### src/rtl/frame_pkg.sv
// rtl/frame_pkg.sv - shared types and helpers for the frame link
package frame_pkg;

  // Receive alignment state: HUNT discards until a tlast, LOCKED forwards frames
  typedef enum logic {
    HUNT   = 1'b0,
    LOCKED = 1'b1
  } state_t;

  // Bit positions inside the 2-bit tuser sideband
  localparam int TUSER_SOF = 0;
  localparam int TUSER_ERR = 1;
  localparam int TUSER_W   = 2;

  // Beat index width; a one-beat frame still needs a 1-bit index register
  function automatic int idx_width(input int frame_size);
    return (frame_size <= 1) ? 1 : $clog2(frame_size);
  endfunction

endpackage

### src/rtl/axis_skid_buffer.sv
// rtl/axis_skid_buffer.sv - full-throughput two-entry register slice for a stream
module axis_skid_buffer #(
  parameter int WIDTH = 8
) (
  input  logic             clk,
  input  logic             reset_n,
  input  logic [WIDTH-1:0] s_tdata,
  input  logic             s_tvalid,
  output logic             s_tready,
  output logic [WIDTH-1:0] m_tdata,
  output logic             m_tvalid,
  input  logic             m_tready
);

  logic [WIDTH-1:0] skid_data;
  logic             skid_valid;
  logic             take;
  logic             out_free;

  // s_tready is a flop, so upstream never sees a combinational path from m_tready
  assign take     = s_tvalid & s_tready;
  assign out_free = ~m_tvalid | m_tready;

  // Output register refills from the skid entry first, otherwise straight from the input
  always_ff @(posedge clk) begin
    if (!reset_n) begin
      m_tdata    <= '0;
      m_tvalid   <= 1'b0;
      skid_data  <= '0;
      skid_valid <= 1'b0;
      s_tready   <= 1'b1;
    end else if (out_free) begin
      if (skid_valid) begin
        m_tdata    <= skid_data;
        m_tvalid   <= 1'b1;
        skid_valid <= 1'b0;
        s_tready   <= 1'b1;
      end else begin
        m_tvalid <= take;
        if (take) begin
          m_tdata <= s_tdata;
        end
      end
    end else if (take) begin
      skid_data  <= s_tdata;
      skid_valid <= 1'b1;
      s_tready   <= 1'b0;
    end
  end

endmodule

### src/rtl/deframer.sv
// rtl/deframer.sv - receive-side frame aligner, length checker and statistics
module deframer
  import frame_pkg::*;
#(
  parameter int FRAME_SIZE = 64,
  parameter int DATA_WIDTH = 32,
  parameter int CNT_WIDTH  = 16
) (
  input  logic                  clk,
  input  logic                  reset_n,
  input  logic [DATA_WIDTH-1:0] s_axis_tdata,
  input  logic                  s_axis_tvalid,
  output logic                  s_axis_tready,
  input  logic                  s_axis_tlast,
  output logic [DATA_WIDTH-1:0] m_axis_tdata,
  output logic                  m_axis_tvalid,
  input  logic                  m_axis_tready,
  output logic                  m_axis_tlast,
  output logic [1:0]            m_axis_tuser,
  input  logic                  clear_stats,
  output logic                  locked,
  output logic [CNT_WIDTH-1:0]  frame_count,
  output logic [CNT_WIDTH-1:0]  err_count,
  output logic                  err_short_sticky,
  output logic                  err_long_sticky
);

  localparam int            IW       = idx_width(FRAME_SIZE);
  localparam logic [IW-1:0] LAST_IDX = IW'(FRAME_SIZE - 1);
  localparam int            SW       = DATA_WIDTH + 1 + TUSER_W;

  state_t          state;
  state_t          state_next;
  logic [IW-1:0]   idx;
  logic [IW-1:0]   idx_next;

  logic            at_last;
  logic            accept;
  logic            ev_good;
  logic            ev_short;
  logic            ev_long;
  logic            out_tlast;
  logic [1:0]      out_tuser;

  logic            slice_valid;
  logic            slice_ready;
  logic [SW-1:0]   slice_in;
  logic [SW-1:0]   slice_out;

  // Next state, beat classification and upstream handshake for the aligner
  always_comb begin
    state_next    = state;
    idx_next      = idx;
    s_axis_tready = 1'b1;
    slice_valid   = 1'b0;
    accept        = 1'b0;
    ev_good       = 1'b0;
    ev_short      = 1'b0;
    ev_long       = 1'b0;
    at_last       = (idx == LAST_IDX);
    out_tlast     = at_last | s_axis_tlast;
    out_tuser     = '0;
    // A mismatch between the regenerated and received boundary is a framing error
    out_tuser[TUSER_SOF] = (idx == '0);
    out_tuser[TUSER_ERR] = (s_axis_tlast != at_last);

    case (state)
      HUNT: begin
        // Downstream is irrelevant here: everything is swallowed until a boundary
        s_axis_tready = 1'b1;
        accept        = s_axis_tvalid;
        if (accept && s_axis_tlast) begin
          state_next = LOCKED;
          idx_next   = '0;
        end
      end

      LOCKED: begin
        s_axis_tready = slice_ready;
        slice_valid   = s_axis_tvalid;
        accept        = s_axis_tvalid & slice_ready;
        if (accept) begin
          if (at_last && s_axis_tlast) begin
            ev_good  = 1'b1;
            idx_next = '0;
          end else if (s_axis_tlast) begin
            // Early tlast: keep lock but realign on this boundary
            ev_short = 1'b1;
            idx_next = '0;
          end else if (at_last) begin
            // Missing tlast: alignment is no longer trusted
            ev_long    = 1'b1;
            idx_next   = '0;
            state_next = HUNT;
          end else begin
            idx_next = idx + IW'(1);
          end
        end
      end

      default: begin
        state_next = HUNT;
        idx_next   = '0;
      end
    endcase
  end

  // Aligner state, beat index and registered lock indication
  always_ff @(posedge clk) begin
    if (!reset_n) begin
      state  <= HUNT;
      idx    <= '0;
      locked <= 1'b0;
    end else begin
      state  <= state_next;
      idx    <= idx_next;
      locked <= (state_next == LOCKED);
    end
  end

  // Saturating statistics; a clear in the same cycle as an event takes priority
  always_ff @(posedge clk) begin
    if (!reset_n) begin
      frame_count      <= '0;
      err_count        <= '0;
      err_short_sticky <= 1'b0;
      err_long_sticky  <= 1'b0;
    end else if (clear_stats) begin
      frame_count      <= '0;
      err_count        <= '0;
      err_short_sticky <= 1'b0;
      err_long_sticky  <= 1'b0;
    end else begin
      if (ev_good && (frame_count != '1)) begin
        frame_count <= frame_count + CNT_WIDTH'(1);
      end
      if ((ev_short || ev_long) && (err_count != '1)) begin
        err_count <= err_count + CNT_WIDTH'(1);
      end
      if (ev_short) begin
        err_short_sticky <= 1'b1;
      end
      if (ev_long) begin
        err_long_sticky <= 1'b1;
      end
    end
  end

  assign slice_in = {s_axis_tdata, out_tlast, out_tuser};

  axis_skid_buffer #(
    .WIDTH (SW)
  ) u_slice (
    .clk      (clk),
    .reset_n  (reset_n),
    .s_tdata  (slice_in),
    .s_tvalid (slice_valid),
    .s_tready (slice_ready),
    .m_tdata  (slice_out),
    .m_tvalid (m_axis_tvalid),
    .m_tready (m_axis_tready)
  );

  assign {m_axis_tdata, m_axis_tlast, m_axis_tuser} = slice_out;

endmodule

### config.mk
export PLATFORM = ihp-sg13g2
export DESIGN_NAME = deframer
export DESIGN_NICKNAME = d
export VERILOG_FILES = /design/src/rtl/frame_pkg.sv /design/src/rtl/axis_skid_buffer.sv /design/src/rtl/deframer.sv
export SDC_FILE = /design/constraint.sdc
export NUM_CORES = 1
export LEC_CHECK = 0
export BUFFER_PORTS_ARGS = -buffer_cell sg13g2_buf_2
export CAP_MARGIN = 20
export CORE_MARGIN = 20
export CORE_UTILIZATION = 58
export CTS_BUF_LIST = sg13g2_buf_4
export DETAILED_ROUTE_END_ITERATION = 10
export PLACE_DENSITY_LB_ADDON = 0.2
export SLEW_MARGIN = 10
export SYNTH_ARGS = -nofsm -noshare
export SYNTH_HDL_FRONTEND = slang
export SYNTH_SLANG_ARGS = --single-unit
### constraint.sdc
create_clock -name clk -period 2 [get_ports clk]
set_input_delay 0.5 -clock clk [delete_from_list [all_inputs] [get_ports clk]]
set_output_delay 0.5 -clock clk [all_outputs]
set_load 0.03 [all_outputs]
* Word level (Yosys, flattened, before mapping)
Cells that the tools add are included.
Widths: inputs -> output; s select.
** Word-level totals
- Bits of input ports :: 38
- Output and inout port bits :: 72
- Register bits after elaboration :: 114
- Logic and storage cells :: 75
** Operators by class
- Eq/ne operators :: 7
- $add $sub $neg :: 3
- Muxes and demuxes :: 32
- Bitwise operators :: 8
- Reductions and logical operators :: 14
** Operators by type and width (number)
- $mux 35 :: 2
- $add 16x1->16 const B :: 2
- $ne 16x16->1 const B :: 2
- $mux 6 :: 5
- $mux 1 :: 22
- $pmux 6 s2 :: 1
- $reduce_and 2->1 :: 4
- $add 6x1->6 const B :: 1
- $eq 6x6->1 const B :: 1
- $logic_not 6->1 :: 1
- $logic_and 1x1->1 :: 4
- $ne 2x1->1 const B :: 2
- $not 1->1 :: 4
- $pmux 1 s2 :: 2
- $reduce_bool 2->1 :: 2
- $reduce_or 2->1 :: 2
- $and 1x1->1 :: 2
- $ne 2x2->1 const B :: 1
- $or 1x1->1 :: 2
- $logic_or 1x1->1 :: 1
- $ne 1x1->1 :: 1

* Longest topological paths before layout
Gate-level depths: netlist of run 1.
- Depth after elaboration :: 8
- Gate-level depth with buffers :: 8
- Gate-level depth less buffers :: 5

* Hierarchy
Synthesis of run 1 repeated with hierarchy kept, for this count alone.
** Second synthesis, totals
- Cell total of the unflattened synthesis :: 637
- Area, all modules :: 11006.0 um2
** Modules (own cells, without submodules)
- axis_skid_buffer :: times used 1, sequential area each 3576.2 um2, cells an instance 374, area each 6829.4 um2
- deframer :: times used 1, sequential area each 2008.5 um2, cells an instance 263, area each 4176.6 um2

* Worst setup path before layout of run 1
OpenSTA, ideal clock, no wires.
- Path kind :: input to register
- Start :: in s_axis_tvalid
- End :: reg err_count[10]
- Stages on the path :: 7
- Required time :: 1.882 ns
- Arrival :: 1.515 ns
- Library setup time :: 0.118 ns
- Path slack :: 0.367 ns
- Path buffers :: 2
- Path through :: buf_2 > and3_2 > nand4_1 > a221oi_1 > buf_4 > nand3_1 > mux2_1
** Between the ends
- Word-level cells in the longest chain between the ends :: 5
- Elaborated cells between the ends (all ways) :: 7
- Those cells by class :: mux: 4; bitwise: 1; reduce/logical: 2
** Ends and longest elaborated chain
- start: declaration :: line deframer.sv:12 : input logic s_axis_tvalid,
- $and 1x1->1 * :: line deframer.sv:81 : accept = s_axis_tvalid & slice_ready;
- $mux 1 :: line deframer.sv:82 : if (accept) begin
- $mux 1 :: line deframer.sv:67 : case (state)
- $logic_or 1x1->1 * :: line deframer.sv:137 : if ((ev_short || ev_long) && (err_count != '1)) begin
- $logic_and 1x1->1 * :: line deframer.sv:137
- end signal: assignment :: line deframer.sv:138 : err_count <= err_count + CNT_WIDTH'(1);
- end: declaration :: line deframer.sv:23 : output logic [CNT_WIDTH-1:0] err_count,
Every way passes the cells marked *; elsewhere a longest branch is shown, timed or not.
A chain may end at the register's enable or synchronous reset.

* Worst setup path in the final report of run 1
- Start :: reg idx[0]
- End :: reg err_count[8]
** Between the ends
- Word-level cells in the longest chain between the ends :: 8
- Elaborated cells between the ends (all ways) :: 12
- Those cells by class :: eq/ne: 1; mux: 8; reduce/logical: 3
** Ends and longest elaborated chain
- start: declaration :: line deframer.sv:34 : logic [IW-1:0] idx;
- start signal: assignment :: line deframer.sv:116 : idx <= idx_next;
- $eq 6x6->1 * :: line deframer.sv:60 : at_last = (idx == LAST_IDX);
- $mux 1 :: line deframer.sv:90 : end else if (at_last) begin
- $mux 1 :: line deframer.sv:86 : end else if (s_axis_tlast) begin
- $mux 1 :: line deframer.sv:83 : if (at_last && s_axis_tlast) begin
- $mux 1 :: line deframer.sv:82
- $mux 1 :: line deframer.sv:67
- $logic_or 1x1->1 * :: line deframer.sv:137
- $logic_and 1x1->1 * :: line deframer.sv:137
Marks and branches as above.

==> flow_summary.yaml, run 1 <==
power_and_ir_drop:
  p_int_mw: 4.16
  p_switching_mw: 0.840
  p_clk_frac: 0.311
  p_seq_frac: 0.632
  p_comb_frac: 0.058
  p_leak_nw: 362
  ir_drop_uv: 4270
  p_sw_frac: 0.168
  p_per_area_nw_per_um2: 379
  finalPower_mw: 5.00
sta:
  fmax_mhz: 616
  slew_headroom: 0.851
  finalSetupViolCount: 0
  fin_tns_setup_ns: 0
  rsz0062_at_grt: "false"
  min_period_ns: 1.62
  fin_crit_sh: 0.811
  fin_skew_ns: 0.00643
  drv_fanout: 1
  tightest_slew_ns: 0.374
  final_max_slew_viol_count: 0
  finalHoldViolCount: 0
logic_synthesis:
  ys_types: 32
  ys_ff_latch: 114
  yosys_warnings: 1
  synthCells: 635
  yosysSeqAreaShare: 0.527
  synth.avg_cell_area_um2: 16.7
  synthFlopType: "dfrbpq_1"
  syn_area_um2: 10600
critical_path:
  reg2reg_depth: 6
  ff2ff_setup_slack_ns: 0.38
  rr_endpoint: "err_count[8]"
  crit_path_max_incr_delay_ns: 0.38
  arrival_ns: 1.86
  endpoint_kind: "flop"
  cp_max_fo: 8
  crit_path_cell_trace: "nand4_1 -> o21ai_1 -> a221oi_1 -> buf_1 -> a21o_1 -> a21oi_1"
  reg2reg_from: "idx[0]"
  start_kind: "flop"
  crit_required_ns: 2.24
  path_class: "flop to flop"
  crit_slowest_cell: "o21ai_1"
job:
  maxCapViolCount: 0
grt:
  grt.total_usage: 0.0905
  antenna_found_initial: 0
  grt_pass1_vias: 5201
  grt_max_degree: 17
  grt_pass1_wl_um: 32900
  overflow: 0
clocking:
  cts_root_buf: "buf_4"
  hold_buffers: 0
  cts_buffer_depth: 3
  cts_tree: "done"
  clkTransAtPathRegs_ns: 0.04
  cts_buffers: 49
  clk_latency_ns: 0.37
  post_cts_resized: 0
  htree_num_levels: 5
  cts_setup_buffers: 0
  cts.sinks: 114
routing:
  drt_iter0_markers: 240
  vias: 5097
  ant_nets: 0
  drt_first_pass_iters: 4
  wl_per_cell_um: 21.9
  via_per_inst: 5.50
  routed_wl_um: 20300
  drc_errors: 0
finish:
  drive_gt1_frac: 0.180
  fin_nets: 952
  diodes: 0
  instances_no_fill: 926
  fin_util: 0.739
  area_delta_synth_final_pct: 24.4
floorplan:
  dieArea_um2: 30700
  die_h_um: 175
  rows: 35
  tap-cell-count: 0
  start_util: 0.594
  die_w_um: 175
  pin_count: 110
  core_um2: 17800
outcome:
  failed_checks: "fanout limit"
  status: "finished, violations left"
worst_hold_path:
  hold_class: "input pin to flop"
  hold_path_depth: 2
  hold_path.startpoint: "reset_n"
  hold_end: "u_slice.s_tready"
place:
  gp_congestion: 0.521
  dpl.hpwl_um: 15800
  dpl.cell_count: 863
  portBuffers: 109
==> synth_stat cells (all sizes together) (4+ instances only) <==
| cell type | instances | area (um2) |
|---|---|---|
| xnor2 | 9 | 131 |
| nand2b | 6 | 54.4 |
| a21oi | 59 | 541 |
| nor3 | 44 | 399 |
| inv | 18 | 99.8 |
| nand3 | 18 | 163 |
| a21o | 5 | 63.5 |
| nor2 | 70 | 508 |
| o21ai | 48 | 435 |
| nor4 | 4 | 54.4 |
| xor2 | 7 | 102 |
| nand4 | 20 | 218 |
| and2 | 12 | 109 |
| mux2 | 36 | 653 |
| a22oi | 5 | 54.2 |
| dfrbpq | 114 | 5580 |
| nand2 | 48 | 348 |
| buf | 54 | 468 |
| and3 | 6 | 76.2 |
| nor2b | 37 | 336 |
| nand3b | 4 | 50.8 |
| and4 | 7 | 102 |
==> worst max path at each step <==
stage                              from       endpoint  slack [ns]  cells after the start
after floorplan           s_axis_tvalid  err_count[10]        0.37                      7
after global placement    s_axis_tvalid   err_count[2]        0.27                      8
after detailed placement  s_axis_tvalid   err_count[3]        0.22                      8
after CTS                        idx[0]   err_count[8]        0.39                      6
after global routing             idx[0]   err_count[9]        0.23                      6
final                            idx[0]   err_count[8]        0.38                      6
==> worst max-delay path, delay by kind of cell, from the launching register on <==
kind,cells,cell delay (ns)
AO/OA/AOI/OAI,4,0.79
buffers and inverters,1,0.17
AND/OR/NAND/NOR,1,0.28
flip-flops,1,0.26
==> logic make-up (layout without fill, tap and decap cells) <==
logic type      after synthesis  count (layout)  share of synthesized area
other cells                   1             114                   0.000685
buf+inv                      72             250                     0.0536
flops                       114             114                      0.527
simple gates                277             277                      0.229
compound gates              119             119                      0.106
mux                          36              36                     0.0616
xor+xnor                     16              16                     0.0219
==> layer usage <==
| metal | wire length (um) | GRT usage | part of all wire | up-vias |
|---|---|---|---|---|
| Metal1 | - | - | - | 2723 |
| Metal2 | 11400 | 0.246 | 0.56 | 2275 |
| Metal3 | 8480 | 0.130 | 0.42 | 99 |
| Metal4 | 436 | 0 | 0.021 | 0 |
| Metal5 | 0 | 0 | 0 | - |
==> stage by stage <==
stage	cell area (um2)	hold WS, ns	worst slack, ns
4_1_cts	13200	0.272	0.394
6_report	13200	0.286	0.377
5_1_grt	13200	0.261	0.227
2_1_floorplan	11400	0.285	0.367
3_3_place_gp	12400	0.291	0.266
3_5_place_dp	12400	0.297	0.217
==> cell type report <==
cell class | instances | area (um2)
Clock inverter | 14 | 76.2
Multi-Input combinational cell | 448 | 4440
Clock buffer | 49 | 711
Inverter | 18 | 99.8
Tie cell | 114 | 827
Timing Repair Buffer | 169 | 1450
Fill cell | 796 | 4660
Sequential cell | 114 | 5580
==> power by group through the flow <==
stage	logic (mW)	registers [mW]	clock network (mW)
6_report	0.288	3.16	1.55
5_1_grt	0.319	3.16	1.69
4_1_cts	0.285	3.16	1.58
3_5_place_dp	0.285	3.19	0
3_3_place_gp	0.279	3.19	0
2_1_floorplan	0.142	3.23	0
==> sequential cells by signal (all words and copies together), names as in the netlist, 6 cells and up <==
signal / flops
u_slice.skid_data: 35
frame_count: 16
err_count: 16
u_slice.m_tdata: 35
idx: 6
==> cells in the final DEF (no fill, tap or decap), types with 2 or more instances in the layout <==
| cell type | Yosys | routed |
|---|---|---|
| nand3b_1 | 4 | 4 |
| dfrbpq_1 | 114 | 114 |
| and4_1 | 7 | 7 |
| a21oi_1 | 58 | 58 |
| tiehi | 1 | 114 |
| xnor2_1 | 9 | 9 |
| a22oi_1 | 5 | 5 |
| mux2_1 | 36 | 36 |
| buf_4 | 2 | 49 |
| nor3_1 | 44 | 44 |
| nor4_1 | 3 | 3 |
| a221oi_1 | 2 | 2 |
| nand4_1 | 20 | 20 |
| nand3_1 | 18 | 18 |
| and2_1 | 12 | 12 |
| nor2_1 | 70 | 70 |
| and3_1 | 5 | 5 |
| nand2_1 | 48 | 48 |
| buf_1 | 42 | 55 |
| nor2b_1 | 37 | 37 |
| buf_2 | 7 | 113 |
| o21ai_1 | 48 | 48 |
| xor2_1 | 7 | 7 |
| nand2b_1 | 6 | 6 |
| inv_1 | 17 | 31 |
| a21o_1 | 5 | 5 |
No activity file was read; power rests on OpenSTA's default activity.
==> inputs of run 2 (changes only) <==
- ABC_AREA: not set -> 1
- CORE_UTILIZATION: 58 -> 57
- clock period: 2 -> 1.65 ns (I/O delays scaled with it)
==> run 2 against run 1 <==
  * The run still ends with fanout limit unresolved
  * Sequential cell count stayed put
  * Clock-buffer cell count did not move
  * Critical endpoint is now err_count[11]
  * Non-clock buffer count up 42
  * Power rose by 22%
  * Fmax down 1.5%
==> flow_summary.yaml, run 2 <==
place:
  portBuffers: 109
  pre_cts_slack_ns: -0.0800
  dpl.hpwl_um: 15700
  gp_congestion: 0.514
logic_synthesis:
  yosysSeqAreaShare: 0.539
  synthTopCellsByCount: "128 x a21oi_1, 114 x dfrbpq_1, 83 x o21ai_1"
  synth.avg_cell_area_um2: 15.5
  ys_ff_latch: 114
  synth.area.top_cells: "dfrbpq_1 54%, a21oi_1 11%, o21ai_1 7.3%, nor2_1 4.8%, inv_1 3.7%"
  synthFlopType: "dfrbpq_1"
  yosys_warnings: 1
  syn_area_um2: 10400
  ys_types: 26
  yosys.area.top_type: "dfrbpq_1"
  synth_top_area_frac: 0.539
  synthCells: 668
  yosysMostFrequentCell: "a21oi_1"
routing:
  wl_per_cell_um: 20.8
  ant_nets: 0
  drt_iter0_markers: 234
  routed_wl_um: 21100
  vias: 5331
  drc_errors: 0
  drt_first_pass_iters: 4
  via_per_inst: 5.27
job:
  maxCapViolCount: 0
floorplan:
  start_util: 0.599
  rows: 34
  die_w_um: 175
  tap-cell-count: 0
  pin_count: 110
  dieArea_um2: 30500
  die_h_um: 175
  core_um2: 17300
clocking:
  cts_root_buf: "buf_4"
  htree_num_levels: 5
  cts_buffers: 49
  clkTransAtPathRegs_ns: 0.04
  clk_latency_ns: 0.37
  cts_tree: "done"
  cts_buffer_depth: 3
  hold_buffers: 0
  cts.sinks: 114
outcome:
  status: "finished, violations left"
  failed_checks: "fanout limit"
power_and_ir_drop:
  p_int_mw: 5.03
  p_comb_frac: 0.056
  p_leak_nw: 305
  p_clk_frac: 0.312
  p_seq_frac: 0.631
  p_sw_frac: 0.172
  finalPower_mw: 6.08
  p_per_area_nw_per_um2: 448
  p_switching_mw: 1.05
  ir_drop_uv: 7500
grt:
  grt_pass1_vias: 5373
  grt.total_usage: 0.0912
  grt_pass1_wl_um: 33100
  grt_max_degree: 17
  antenna_found_initial: 0
  overflow: 0
sta:
  finalSetupViolCount: 0
  rsz0062_at_grt: "true"
  fin_crit_sh: 0.998
  fin_skew_ns: 0.0111
  layout_setup_ws_ns: 0.00316
  finalHoldViolCount: 0
  fmax_mhz: 607
  final_max_slew_viol_count: 0
  tightest_slew_ns: 0.335
  min_period_ns: 1.65
  slew_headroom: 0.867
  drv_fanout: 1
  fin_tns_setup_ns: 0
finish:
  fin_util: 0.785
  top_regs: "u_slice.m_tdata: 35 flops, u_slice.skid_data: 35 flops"
  diodes: 0
  area_delta_synth_final_pct: 31.0
  layout_commonest_cell: "a21oi_1"
  fin_nets: 1037
  drive_gt1_frac: 0.229
  layout_common_cells: "125 x a21oi_1, 120 x buf_2, 114 x tiehi"
  fillers: 767
critical_path:
  path_class: "flop to flop"
  endpoint_kind: "flop"
  arrival_ns: 1.88
  cp_max_fo: 4
  start_kind: "flop"
  crit_required_ns: 1.89
worst_hold_path:
  hold_class: "input pin to flop"
==> run 2: changes by cell type in the layout (fill, tap and decap cells not counted), sizes merged, moves of 34 or more <==
| cell | previous run | this run |
|---|---|---|
| o21ai | 48 | 83 |
| a21oi | 59 | 128 |
| mux2 | 36 | 0 |
| buf | 218 | 260 |
| nor2b | 37 | 3 |
| inv | 32 | 86 |
==> run 2: area by class of cell <==
class,count,area (um2),area share
Sequential cell,114,5600,0.413
Multi-Input combinational cell,437,4040,0.298
Timing Repair Buffer,211,1880,0.139
Tie cell,114,827,0.0610
Clock buffer,49,711,0.0524
Inverter,72,423,0.0312
Clock inverter,14,76.2,0.00562
==> run 2: worst paths after layout <==
check,from,to,slack (ns),cells past startpoint
worst max register to register,err_count[0],err_count[11],0.003,12
worst min-delay path,s_axis_tdata[24],u_slice.skid_data[27],0.23,3
worst max-delay path,err_count[0],err_count[11],0.003,12
worst min register to register,u_slice.skid_data[0],u_slice.skid_data[0],0.30,2
==> run 2: metrics by stage <==
step	area (um2)	hold slack, ns	cells
2_1_floorplan	11200	0.267	781
3_5_place_dp	12400	0.286	929
4_1_cts	13200	0.207	994
6_report	13600	0.225	1011
5_1_grt	13600	0.193	1011
3_3_place_gp	12400	0.277	929
==> run 2: what timing repair did <==
item	CTS	global route
hold endpoints to repair	0	0
setup endpoints to repair	23	30
setup buffers	2	18
resized for setup	2	33
pin swaps	3	16
==> run 2: layer usage <==
metal   share of wire  track usage  up-vias  routed length [um]
Metal5              0            0        -                   0
Metal4          0.024            0        0                 507
Metal3           0.41        0.136      105                8680
Metal1              -            -     2868                   -
Metal2           0.56        0.242     2358               11900
==> run 2: cell families (layout without fill, tap and decap cells) <==
kind of cell | after synthesis | in the layout | synth area share
and+or+nand+nor | 203 | 203 | 0.165
AOI/OAI and AO/OA | 212 | 212 | 0.186
xor gates and xnor gates | 22 | 22 | 0.0308
other | 1 | 114 | 0.000701
buffers and inverters | 116 | 346 | 0.0776
DFF | 114 | 114 | 0.539
==> run 2: power by group through the flow <==
stage	clock network (mW)	registers [mW]	logic, mW
6_report	1.90	3.84	0.342
5_1_grt	2.08	3.84	0.380
3_5_place_dp	0	3.87	0.328
2_1_floorplan	0	3.92	0.157
4_1_cts	1.92	3.84	0.332
3_3_place_gp	0	3.87	0.320
==> run 2: worst max-delay path, stage by stage (launching register included) <==
cell and delay, ns:
dfrbpq_2 0.20, nand2_2 0.08, nor3_2 0.12, nand4_1 0.10
buf_2 0.10, nor3_2 0.08, nand4_1 0.15, nor3_2 0.16
nand3_1 0.18, buf_2 0.13, nand2_2 0.08, nand2_2 0.07
a21oi_2 0.07
